## src/rtl/pipe_ctrl_pkg.sv

```systemverilog
// Shared types and constants for the pipeline control unit.
package pipe_ctrl_pkg;

  localparam int unsigned INST_ADDR_WIDTH = 32;
  localparam logic [INST_ADDR_WIDTH-1:0] INI_INST_ADDR = 32'h0000_0000;

  // Width of the control FSM state register.
  localparam int unsigned CTRL_STATE = 2;

  typedef enum logic [CTRL_STATE-1:0] {
    CtrlRun      = 2'd0,
    CtrlDivWait  = 2'd1,
    CtrlIrqDrain = 2'd2,
    CtrlIrqJump  = 2'd3
  } ctrl_state_e;

  // Counter width able to hold max_cyc without wrapping.
  function automatic int unsigned cnt_width(input int unsigned max_cyc);
    return $clog2(max_cyc) + 1;
  endfunction

endpackage

```

## src/rtl/stall_cnt.sv

```systemverilog
// Cleared, saturating cycle counter shared by the divide and interrupt-drain waits.
module stall_cnt
  import pipe_ctrl_pkg::*;
#(
  parameter int unsigned W = 4
) (
  input  logic         clk,
  input  logic         rst,
  input  logic         i_clr,
  input  logic         i_en,
  output logic [W-1:0] o_cnt
);

  logic [W-1:0] r_cnt;

  // Clear has priority; counting stops at all-ones instead of wrapping.
  always_ff @(posedge clk or negedge rst) begin
    if (!rst) begin
      r_cnt <= '0;
    end else if (i_clr) begin
      r_cnt <= '0;
    end else if (i_en && (r_cnt != {W{1'b1}})) begin
      r_cnt <= r_cnt + W'(1);
    end
  end

  assign o_cnt = r_cnt;

endmodule

```

## src/rtl/pipe_ctrl.sv

```systemverilog
// Pipeline control unit: hold/flush strobes for PC, IF/ID and ID/EX, and sequencing of
// load-use stalls, divide stalls, jump redirects and interrupt entry.
// Interrupt support is compiled in only when PIPE_CTRL_IRQ_EN is defined.
module pipe_ctrl
  import pipe_ctrl_pkg::*;
#(
  parameter int unsigned DIV_MAX_CYC = 40,
  // Must fit in the counter, i.e. DRAIN_CYC <= DIV_MAX_CYC, and be at least 1.
  parameter int unsigned DRAIN_CYC   = 2
) (
  input  logic                       clk,
  input  logic                       rst,
  input  logic                       ld_use_i,
  input  logic                       div_start_i,
  input  logic                       div_done_i,
  input  logic                       jump_i,
  input  logic [INST_ADDR_WIDTH-1:0] jump_addr_i,
  input  logic                       irq_i,
  input  logic [INST_ADDR_WIDTH-1:0] irq_addr_i,
  input  logic [INST_ADDR_WIDTH-1:0] id_inst_addr_i,
  output logic                       pc_hold_o,
  output logic                       ifid_hold_o,
  output logic                       idex_hold_o,
  output logic                       ifid_flush_o,
  output logic                       idex_flush_o,
  output logic                       pc_load_o,
  output logic [INST_ADDR_WIDTH-1:0] pc_target_o,
  output logic                       irq_ack_o,
  output logic [INST_ADDR_WIDTH-1:0] irq_epc_o,
  output logic                       div_timeout_o
);

  localparam int unsigned CntW = cnt_width(DIV_MAX_CYC);
  localparam logic [CntW-1:0] DivLast = CntW'(DIV_MAX_CYC - 1);

  ctrl_state_e         r_state;
  ctrl_state_e         w_state_d;
  logic [CntW-1:0]     w_cnt;
  logic                w_cnt_run;

`ifdef PIPE_CTRL_IRQ_EN
  localparam logic [CntW-1:0] DrainLast = CntW'(DRAIN_CYC - 1);

  logic [INST_ADDR_WIDTH-1:0] r_epc;
  logic [INST_ADDR_WIDTH-1:0] w_epc_d;
`else
  logic w_unused;
  assign w_unused = ^{irq_i, irq_addr_i, id_inst_addr_i, (DRAIN_CYC != 0)};
`endif

  // Counter runs only in the two wait states; it is held at zero elsewhere so each
  // wait starts from zero.
  assign w_cnt_run = (r_state == CtrlDivWait) || (r_state == CtrlIrqDrain);

  stall_cnt #(
    .W(CntW)
  ) u_stall_cnt (
    .clk  (clk),
    .rst  (rst),
    .i_clr(!w_cnt_run),
    .i_en (w_cnt_run),
    .o_cnt(w_cnt)
  );

  // Next state, EPC update and all strobes, forced low while reset is asserted.
  always_comb begin
    w_state_d     = r_state;
`ifdef PIPE_CTRL_IRQ_EN
    w_epc_d       = r_epc;
`endif
    pc_hold_o     = 1'b0;
    ifid_hold_o   = 1'b0;
    idex_hold_o   = 1'b0;
    ifid_flush_o  = 1'b0;
    idex_flush_o  = 1'b0;
    pc_load_o     = 1'b0;
    pc_target_o   = '0;
    irq_ack_o     = 1'b0;
    div_timeout_o = 1'b0;

    unique case (r_state)
      CtrlRun: begin
        if (jump_i) begin
          pc_load_o    = 1'b1;
          pc_target_o  = jump_addr_i;
          ifid_flush_o = 1'b1;
          idex_flush_o = 1'b1;
        end else if (div_start_i) begin
          pc_hold_o   = 1'b1;
          ifid_hold_o = 1'b1;
          idex_hold_o = 1'b1;
          // A single-cycle divide completes immediately and never enters the wait.
          if (!div_done_i) w_state_d = CtrlDivWait;
        end else if (ld_use_i) begin
          pc_hold_o    = 1'b1;
          ifid_hold_o  = 1'b1;
          idex_flush_o = 1'b1;
`ifdef PIPE_CTRL_IRQ_EN
        end else if (irq_i) begin
          pc_hold_o    = 1'b1;
          ifid_flush_o = 1'b1;
          idex_flush_o = 1'b1;
          w_epc_d      = id_inst_addr_i;
          w_state_d    = CtrlIrqDrain;
`endif
        end
      end
      CtrlDivWait: begin
        if (div_done_i) begin
          w_state_d = CtrlRun;
        end else if (w_cnt == DivLast) begin
          div_timeout_o = 1'b1;
          w_state_d     = CtrlRun;
        end else begin
          pc_hold_o   = 1'b1;
          ifid_hold_o = 1'b1;
          idex_hold_o = 1'b1;
        end
      end
`ifdef PIPE_CTRL_IRQ_EN
      CtrlIrqDrain: begin
        pc_hold_o    = 1'b1;
        ifid_flush_o = 1'b1;
        idex_flush_o = 1'b1;
        // A jump that was already in EX retires; return to its target instead.
        if (jump_i) w_epc_d = jump_addr_i;
        if (w_cnt == DrainLast) w_state_d = CtrlIrqJump;
      end
      CtrlIrqJump: begin
        pc_load_o   = 1'b1;
        pc_target_o = irq_addr_i;
        irq_ack_o   = 1'b1;
        w_state_d   = CtrlRun;
      end
`endif
      default: w_state_d = CtrlRun;
    endcase

    if (!rst) begin
      pc_hold_o     = 1'b0;
      ifid_hold_o   = 1'b0;
      idex_hold_o   = 1'b0;
      ifid_flush_o  = 1'b0;
      idex_flush_o  = 1'b0;
      pc_load_o     = 1'b0;
      pc_target_o   = '0;
      irq_ack_o     = 1'b0;
      div_timeout_o = 1'b0;
    end
  end

  // FSM state register.
  always_ff @(posedge clk or negedge rst) begin
    if (!rst) begin
      r_state <= CtrlRun;
    end else begin
      r_state <= w_state_d;
    end
  end

`ifdef PIPE_CTRL_IRQ_EN
  // Exception return address register.
  always_ff @(posedge clk or negedge rst) begin
    if (!rst) begin
      r_epc <= INI_INST_ADDR;
    end else begin
      r_epc <= w_epc_d;
    end
  end

  assign irq_epc_o = r_epc;
`else
  assign irq_epc_o = INI_INST_ADDR;
`endif

endmodule
```

## config.mk

```make
export PLATFORM = ihp-sg13g2
export DESIGN_NAME = pipe_ctrl
export DESIGN_NICKNAME = d
export VERILOG_FILES = /design/src/rtl/pipe_ctrl_pkg.sv /design/src/rtl/stall_cnt.sv /design/src/rtl/pipe_ctrl.sv
export SDC_FILE = /design/constraint.sdc
export NUM_CORES = 1
export LEC_CHECK = 0
export ABC_AREA = 1
export BUFFER_PORTS_ARGS = -buffer_cell sg13g2_buf_2
export CAP_MARGIN = 20
export CORE_AREA = 25 25 101 104
export CTS_BUF_LIST = sg13g2_buf_8 sg13g2_buf_16
export CTS_CLUSTER_SIZE = 7
export DETAILED_ROUTE_END_ITERATION = 8
export DIE_AREA = 0 0 126 129
export PLACE_DENSITY_LB_ADDON = 0.08
export REMOVE_ABC_BUFFERS = 1
export SETUP_SLACK_MARGIN = 0.05
export SKIP_CTS_REPAIR_TIMING = 1
export SYNTH_ARGS = -nofsm -noshare
export SYNTH_HDL_FRONTEND = slang
export SYNTH_SLANG_ARGS = --single-unit
```

## constraint.sdc

```tcl
create_clock -name clk -period 0.83 [get_ports clk]
set_input_delay 0.083 -clock clk [delete_from_list [all_inputs] [get_ports clk]]
set_output_delay 0.083 -clock clk [all_outputs]
set_load 0.01 [all_outputs]
```

==> impl_metrics.yaml, run 1 <==
logic_synthesis:
  ys_warn_count: 1
  yosysTopAreaCellShare_pct: 28.3
  syn-cell-area_mm2: 0.00139
  avgSynthCellArea_um2: 10.7
  ys_ff_latch: 8
  synth.area.top_cells: "dfrbpq_1 28%, nor2b_1 21%, buf_1 18%"
  postSynthCellCount: 129
  synth.distinct_cells: 18
  yosysTopAreaCell: "dfrbpq_1"
  seq_area_frac_synth_pct: 28.3
sta:
  finClkSkew_ns: 0.000569
  drv_fanout: 0
  fin_crit_sh_pct: 112
  fmax_mhz: 1080
  hold_viol_final: 0
  slew_headroom_pct: 92.9
  setup_tns_ns: -2.69
  setup_ws_ns: -0.0993
  finalSetupViolCount: 43
  slew_violations: 0
  tightest_slew_ns: 0.179
  rsz0062_at_grt: "true"
  min_period_ns: 0.929
grt:
  grt_pass1_vias: 1030
  track_usage_pct: 4.87
  gr-total-overflow: 0
  grt_pass1_wl_mm: 8.14
  antenna_found_initial: 0
  grt_max_degree: 9
drt:
  dr.pass1.iters: 4
  postRouteAntennaNets: 0
  drt_first_iter_violations: 51
  via_per_inst: 4.17
  routed_wl_mm: 6.23
  vias: 951
  wl_metal3_mm: 2.90
  drc: 0
  wl_metal4_um: 50
  wl_per_cell_um: 27.3
  wl_metal2_mm: 3.28
worst_setup_path:
  critPathMaxFanout: 3
  critical_path_required_ns: 0.75
  crit_path_frequent_cell: "nand3_1"
  cp-start-kind: "flop"
  arrival_ns: 0.85
  crit_slowest_cell: "dfrbpq_2"
  rr_worst_depth: 6
  cpPeakStageDelay_ns: 0.18
  path_class: "flop to output pin"
  cp-end-kind: "output pin"
  cp_cell_sequence: "nand3_1 > nand2b_2 > nand3_1 > nand3_1 > buf_2"
pwr:
  p_leak_nw: 215
  pwr-share-seq_pct: 42.7
  combPwrFrac_pct: 28.0
  p_int_w: 0.000987
  switching_share_pct: 21.8
  power_density_mw_per_mm2: 506
  p_switching_w: 0.000275
  vdd_drop_max_v: 0.00393
  p_total_w: 0.00126
  clkPwrFrac_pct: 29.2
placement:
  place.gp.congestion: 0.629
  post-place-ws_ns: -0.0266
  hpwl_mm: 5.61
  placed_cell_area_mm2: 0.00223
  io_buffer_count: 76
job:
  maxCapViolCount: 0
floorplanning:
  die_h_um: 129
  die_x_um: 126
  die_area_mm2: 0.0163
  fp-row-count: 20
  io_pins: 175
  num_tap_cells: 0
  core_mm2: 0.00570
  start_util_pct: 24.3
clock_network:
  cts_buffers: 3
  htreeDepth: 1
  clock-sinks: 8
  clock_latency_ns: 0.12
  cts_buffer_depth: 2
  cts-root-buf: "buf_8"
  cts_tree: "done"
  path_clk_slew_ns: 0.02
layout:
  drive_gt1_share_pct: 50.9
  area_growth_pct: 79.8
  nets: 333
  fin_area_mm2: 0.00249
  fillers: 377
  diodes: 0
outcome:
  violations: "negative setup slack"
  status: "finished with violations"
min_path:
  holdPathStages: 3
  hold_class: "input pin to flop"
[placed cells by master, fill, tap and decap left out, drive strengths merged, types with 2 or more instances in the layout]
cell / count
tielo: 33
a21oi: 5
dfrbpq: 8
inv: 9
nand3: 4
nor2: 7
nor2b: 32
nand2: 10
o21ai: 3
buf: 105
nand2b: 5
a21o: 2
[cell usage after synthesis, drive strengths merged]
cell	count
nor2b	32
nand3	4
tielo	1
nand3b	1
a21o	2
nand2	10
and3	1
nand2b	5
o21ai	3
nor4	1
nand4	1
dfrbpq	8
nor2	7
a21oi	5
inv	9
buf	38
nor3	1
[through the flow]
stage                     hold WS (ns)  cells  util, %
after floorplan                  0.180    123        -
after global placement           0.295    223     39.1
after detailed placement         0.303    223     39.1
after CTS                        0.174    226     40.3
after global routing             0.198    228     43.8
final                            0.171    228     43.8
[critical path: cells and delay by family, from the launching register on]
kind | cells | cell delay, ns
and+or+nand+nor | 4 | 0.43
buffers and inverters | 1 | 0.11
DFF | 1 | 0.18
[cell type report]
cell class                      instances  area [um2]  area share (%)
Timing Repair Buffer                  102         989            39.7
Inverter                                9        52.6            2.11
Tie cell                               33         240            9.61
Sequential cell                         8         396            15.9
Clock buffer                            3        70.8            2.84
Multi-Input combinational cell         73         746            29.9
[power groups by stage]
| stage | Sequential (W) | Combinational, W | Clock (W) |
|---|---|---|---|
| after detailed placement | 0.000541 | 0.000299 | 0 |
| after floorplan | 0.000545 | 0.000125 | 0 |
| final | 0.000539 | 0.000354 | 0.000369 |
| after global placement | 0.000541 | 0.000298 | 0 |
| after global routing | 0.000540 | 0.000387 | 0.000402 |
| after CTS | 0.000537 | 0.000300 | 0.000379 |
[registers in the layout, indices dropped and copies added (netlist names)]
register	cells
r_state	1
u_stall_cnt.o_cnt	7
[final timing paths]
check,endpoint,slack [ns],startpoint
setup / recovery,pc_hold_o,-0.1,u_stall_cnt.o_cnt[1]
hold / removal,r_state[0],0.17,jump_i
setup reg to reg,u_stall_cnt.o_cnt[3],-0.07,u_stall_cnt.o_cnt[1]
hold reg to reg,u_stall_cnt.o_cnt[4],0.34,u_stall_cnt.o_cnt[4]
max in group asynchronous,u_stall_cnt.o_cnt[0],0.30,rst
min in group asynchronous,u_stall_cnt.o_cnt[3],0.28,rst
[cells by family (layout without fill, tap and decap cells)]
| family | Yosys count | in the layout | synth area share [%] |
|---|---|---|---|
| other | 1 | 33 | 0.524 |
| and+or+nand+nor | 63 | 63 | 40.3 |
| DFF | 8 | 8 | 28.3 |
| buffers and inverters | 47 | 114 | 23.8 |
| AOI/OAI and AO/OA | 10 | 10 | 7.07 |
[metal layers]
| layer | vias up | share of wire (%) | GRT usage, % |
|---|---|---|---|
| Metal2 | 404 | 53 | 11.3 |
| Metal5 | - | 0 | 0 |
| Metal3 | 12 | 47 | 8.51 |
| Metal1 | 535 | - | - |
| Metal4 | 0 | 0.80 | 0 |
(Power assumes the default switching activity.)
==> run 2: changes to the inputs <==
--- a/config.mk
+++ b/config.mk
@@ -8,11 +8,11 @@
 export ABC_AREA = 1
 export BUFFER_PORTS_ARGS = -buffer_cell sg13g2_buf_2
 export CAP_MARGIN = 20
-export CORE_AREA = 25 25 101 104
+export CORE_AREA = 25 25 97 100
 export CTS_BUF_LIST = sg13g2_buf_8 sg13g2_buf_16
 export CTS_CLUSTER_SIZE = 7
 export DETAILED_ROUTE_END_ITERATION = 8
-export DIE_AREA = 0 0 126 129
+export DIE_AREA = 0 0 122 125
 export PLACE_DENSITY_LB_ADDON = 0.08
 export REMOVE_ABC_BUFFERS = 1
 export SETUP_SLACK_MARGIN = 0.05
==> constraint.sdc (replaced) <==
create_clock -name clk -period 1 [get_ports clk]
set_input_delay 0.1 -clock clk [delete_from_list [all_inputs] [get_ports clk]]
set_output_delay 0.1 -clock clk [all_outputs]
set_load 0.1 [all_outputs]
==> run 2 against run 1 <==
Compared with the run above: the flow still finishes with violations (negative setup slack); clock skew about the same; final area up 59%; routed wire length up 25%; global-route usage up 1.7 points; cell count up 0.88%; die area down 6.2%; worst hold slack better by 0.017 ns; clock-buffer cell count unchanged; utilization up 33 points; via count up 11%; sequential power down 17%; critical path depth up 3; largest power group is now combinational cells.
==> impl_metrics.yaml, run 2 (synthesis results as in run 1) <==
outcome:
  status: "finished with violations"
  violations: "negative setup slack"
sta:
  setup_tns_ns: -0.961
  fmax_mhz: 951
  tightest_slew_ns: 0.239
  setup_ws_ns: -0.0512
  min_period_ns: 1.05
  hold_viol_final: 0
  fin_crit_sh_pct: 105
  slew_headroom_pct: 90.5
  rsz0062_at_grt: "true"
  slew_violations: 0
  finalSetupViolCount: 30
  drv_fanout: 0
  finClkSkew_ns: 0.000247
pwr:
  power_density_mw_per_mm2: 446
  vdd_drop_max_v: 0.00664
  combPwrFrac_pct: 57.3
  clkPwrFrac_pct: 17.3
  switching_share_pct: 40.8
  p_int_w: 0.00104
  p_switching_w: 0.000720
  pwr-share-seq_pct: 25.4
  p_leak_nw: 146
  p_total_w: 0.00176
worst_setup_path:
  rrSetupSlack_ns: 0.05
  arrival_ns: 0.95
  critical_path_required_ns: 0.90
  path_class: "flop to output pin"
  crit_path_frequent_cell: "buf_16"
  cp-start-kind: "flop"
  cp_cell_sequence: "inv_4 > nand2_2 > nor2_2 > inv_2 > buf_8 > buf_16 > nor2b_2 > buf_16"
  cp-end-kind: "output pin"
  critPathMaxFanout: 7
  crit_slowest_cell: "dfrbpq_2"
  cpPeakStageDelay_ns: 0.19
layout:
  largest_reg_flops: 7
  diodes: 0
  final_common_cell: "buf_2"
  layout_common_cells: "41 x buf_2, 38 x buf_16, 33 x tielo"
  area_growth_pct: 185
  drive_gt1_share_pct: 59.6
  nets: 335
job:
  maxCapViolCount: 0
drt:
  dr.pass1.iters: 4
  routed_wl_mm: 7.76
  vias: 1060
  wl_per_cell_um: 33.7
  wl_metal4_um: 65
  drc: 0
  wl_metal2_mm: 4.61
  via_per_inst: 4.61
  drt_first_iter_violations: 65
  wl_metal3_mm: 3.09
  postRouteAntennaNets: 0
min_path:
  hold_class: "input pin to flop"
floorplanning:
  die_x_um: 122
  core_mm2: 0.00514
  io_pins: 175
  start_util_pct: 27.0
  die_h_um: 125
  die_area_mm2: 0.0153
  fp-row-count: 19
  num_tap_cells: 0
grt:
  antenna_found_initial: 0
  gr-total-overflow: 0
  grt_pass1_wl_mm: 10.0
  grt_pass1_vias: 1108
  grt_max_degree: 9
  track_usage_pct: 6.57
placement:
  io_buffer_count: 76
  place.gp.congestion: 0.685
  hpwl_mm: 6.91
clock_network:
  htreeDepth: 1
  clock-sinks: 8
  path_clk_slew_ns: 0.02
  cts-root-buf: "buf_8"
  cts_tree: "done"
  cts_buffer_depth: 2
  cts_buffers: 3
  clock_latency_ns: 0.12
## run 2: final cells by class
class / count / area [um2]
inverter: 9 / 58.1
clock buffer: 3 / 70.8
tie: 33 / 240
timing repair buffer: 104 / 2390
multi-input combinational: 73 / 802
fill: 192 / 1180
sequential: 8 / 396
## run 2: layer usage
| metal | GRT usage (%) | part of all wire (%) |
|---|---|---|
| Metal4 | 0 | 0.84 |
| Metal2 | 17.3 | 59 |
| Metal5 | 0 | 0 |
| Metal3 | 9.77 | 40 |
## run 2: critical path: cells and delay by family, from the launching register on
kind	cells	cell delay (ns)
AND/OR/NAND/NOR	3	0.25
buffers and inverters	5	0.39
flip-flops	1	0.19
## run 2: power by group through the flow
stage	clock [W]	sequential, W	combinational [W]
finish	0.000305	0.000449	0.00101
global placement	0	0.000449	0.000875
CTS	0.000307	0.000446	0.000885
floorplan	0	0.000453	0.000542
global route	0.000323	0.000449	0.00104
detailed placement	0	0.000449	0.000884
## run 2: path summary, 6_finish.rpt
kind	depth (start not counted)	start	endpoint
worst max-delay path	8	r_state[0]	pc_target_o[8]
worst min-delay path	3	jump_i	r_state[0]
worst max register to register	8	u_stall_cnt.o_cnt[1]	u_stall_cnt.o_cnt[5]
worst min register to register	2	u_stall_cnt.o_cnt[6]	u_stall_cnt.o_cnt[6]
max in group asynchronous	3	rst	u_stall_cnt.o_cnt[0]
min in group asynchronous	3	rst	r_state[0]
## run 2: metrics by stage
step                      instances  hold WS [ns]  setup WS [ns]  util (%)  instance area (um2)
after global routing            230         0.190         -0.149      77.0                 3950
final                           230         0.188        -0.0512      77.0                 3950
after CTS                       220         0.179         -0.230      67.3                 3460
after floorplan                 123         0.197          -2.40         -                 1340
after detailed placement        217         0.310        -0.0887      65.9                 3390
after global placement          217         0.296      -0.000897      65.9                 3390
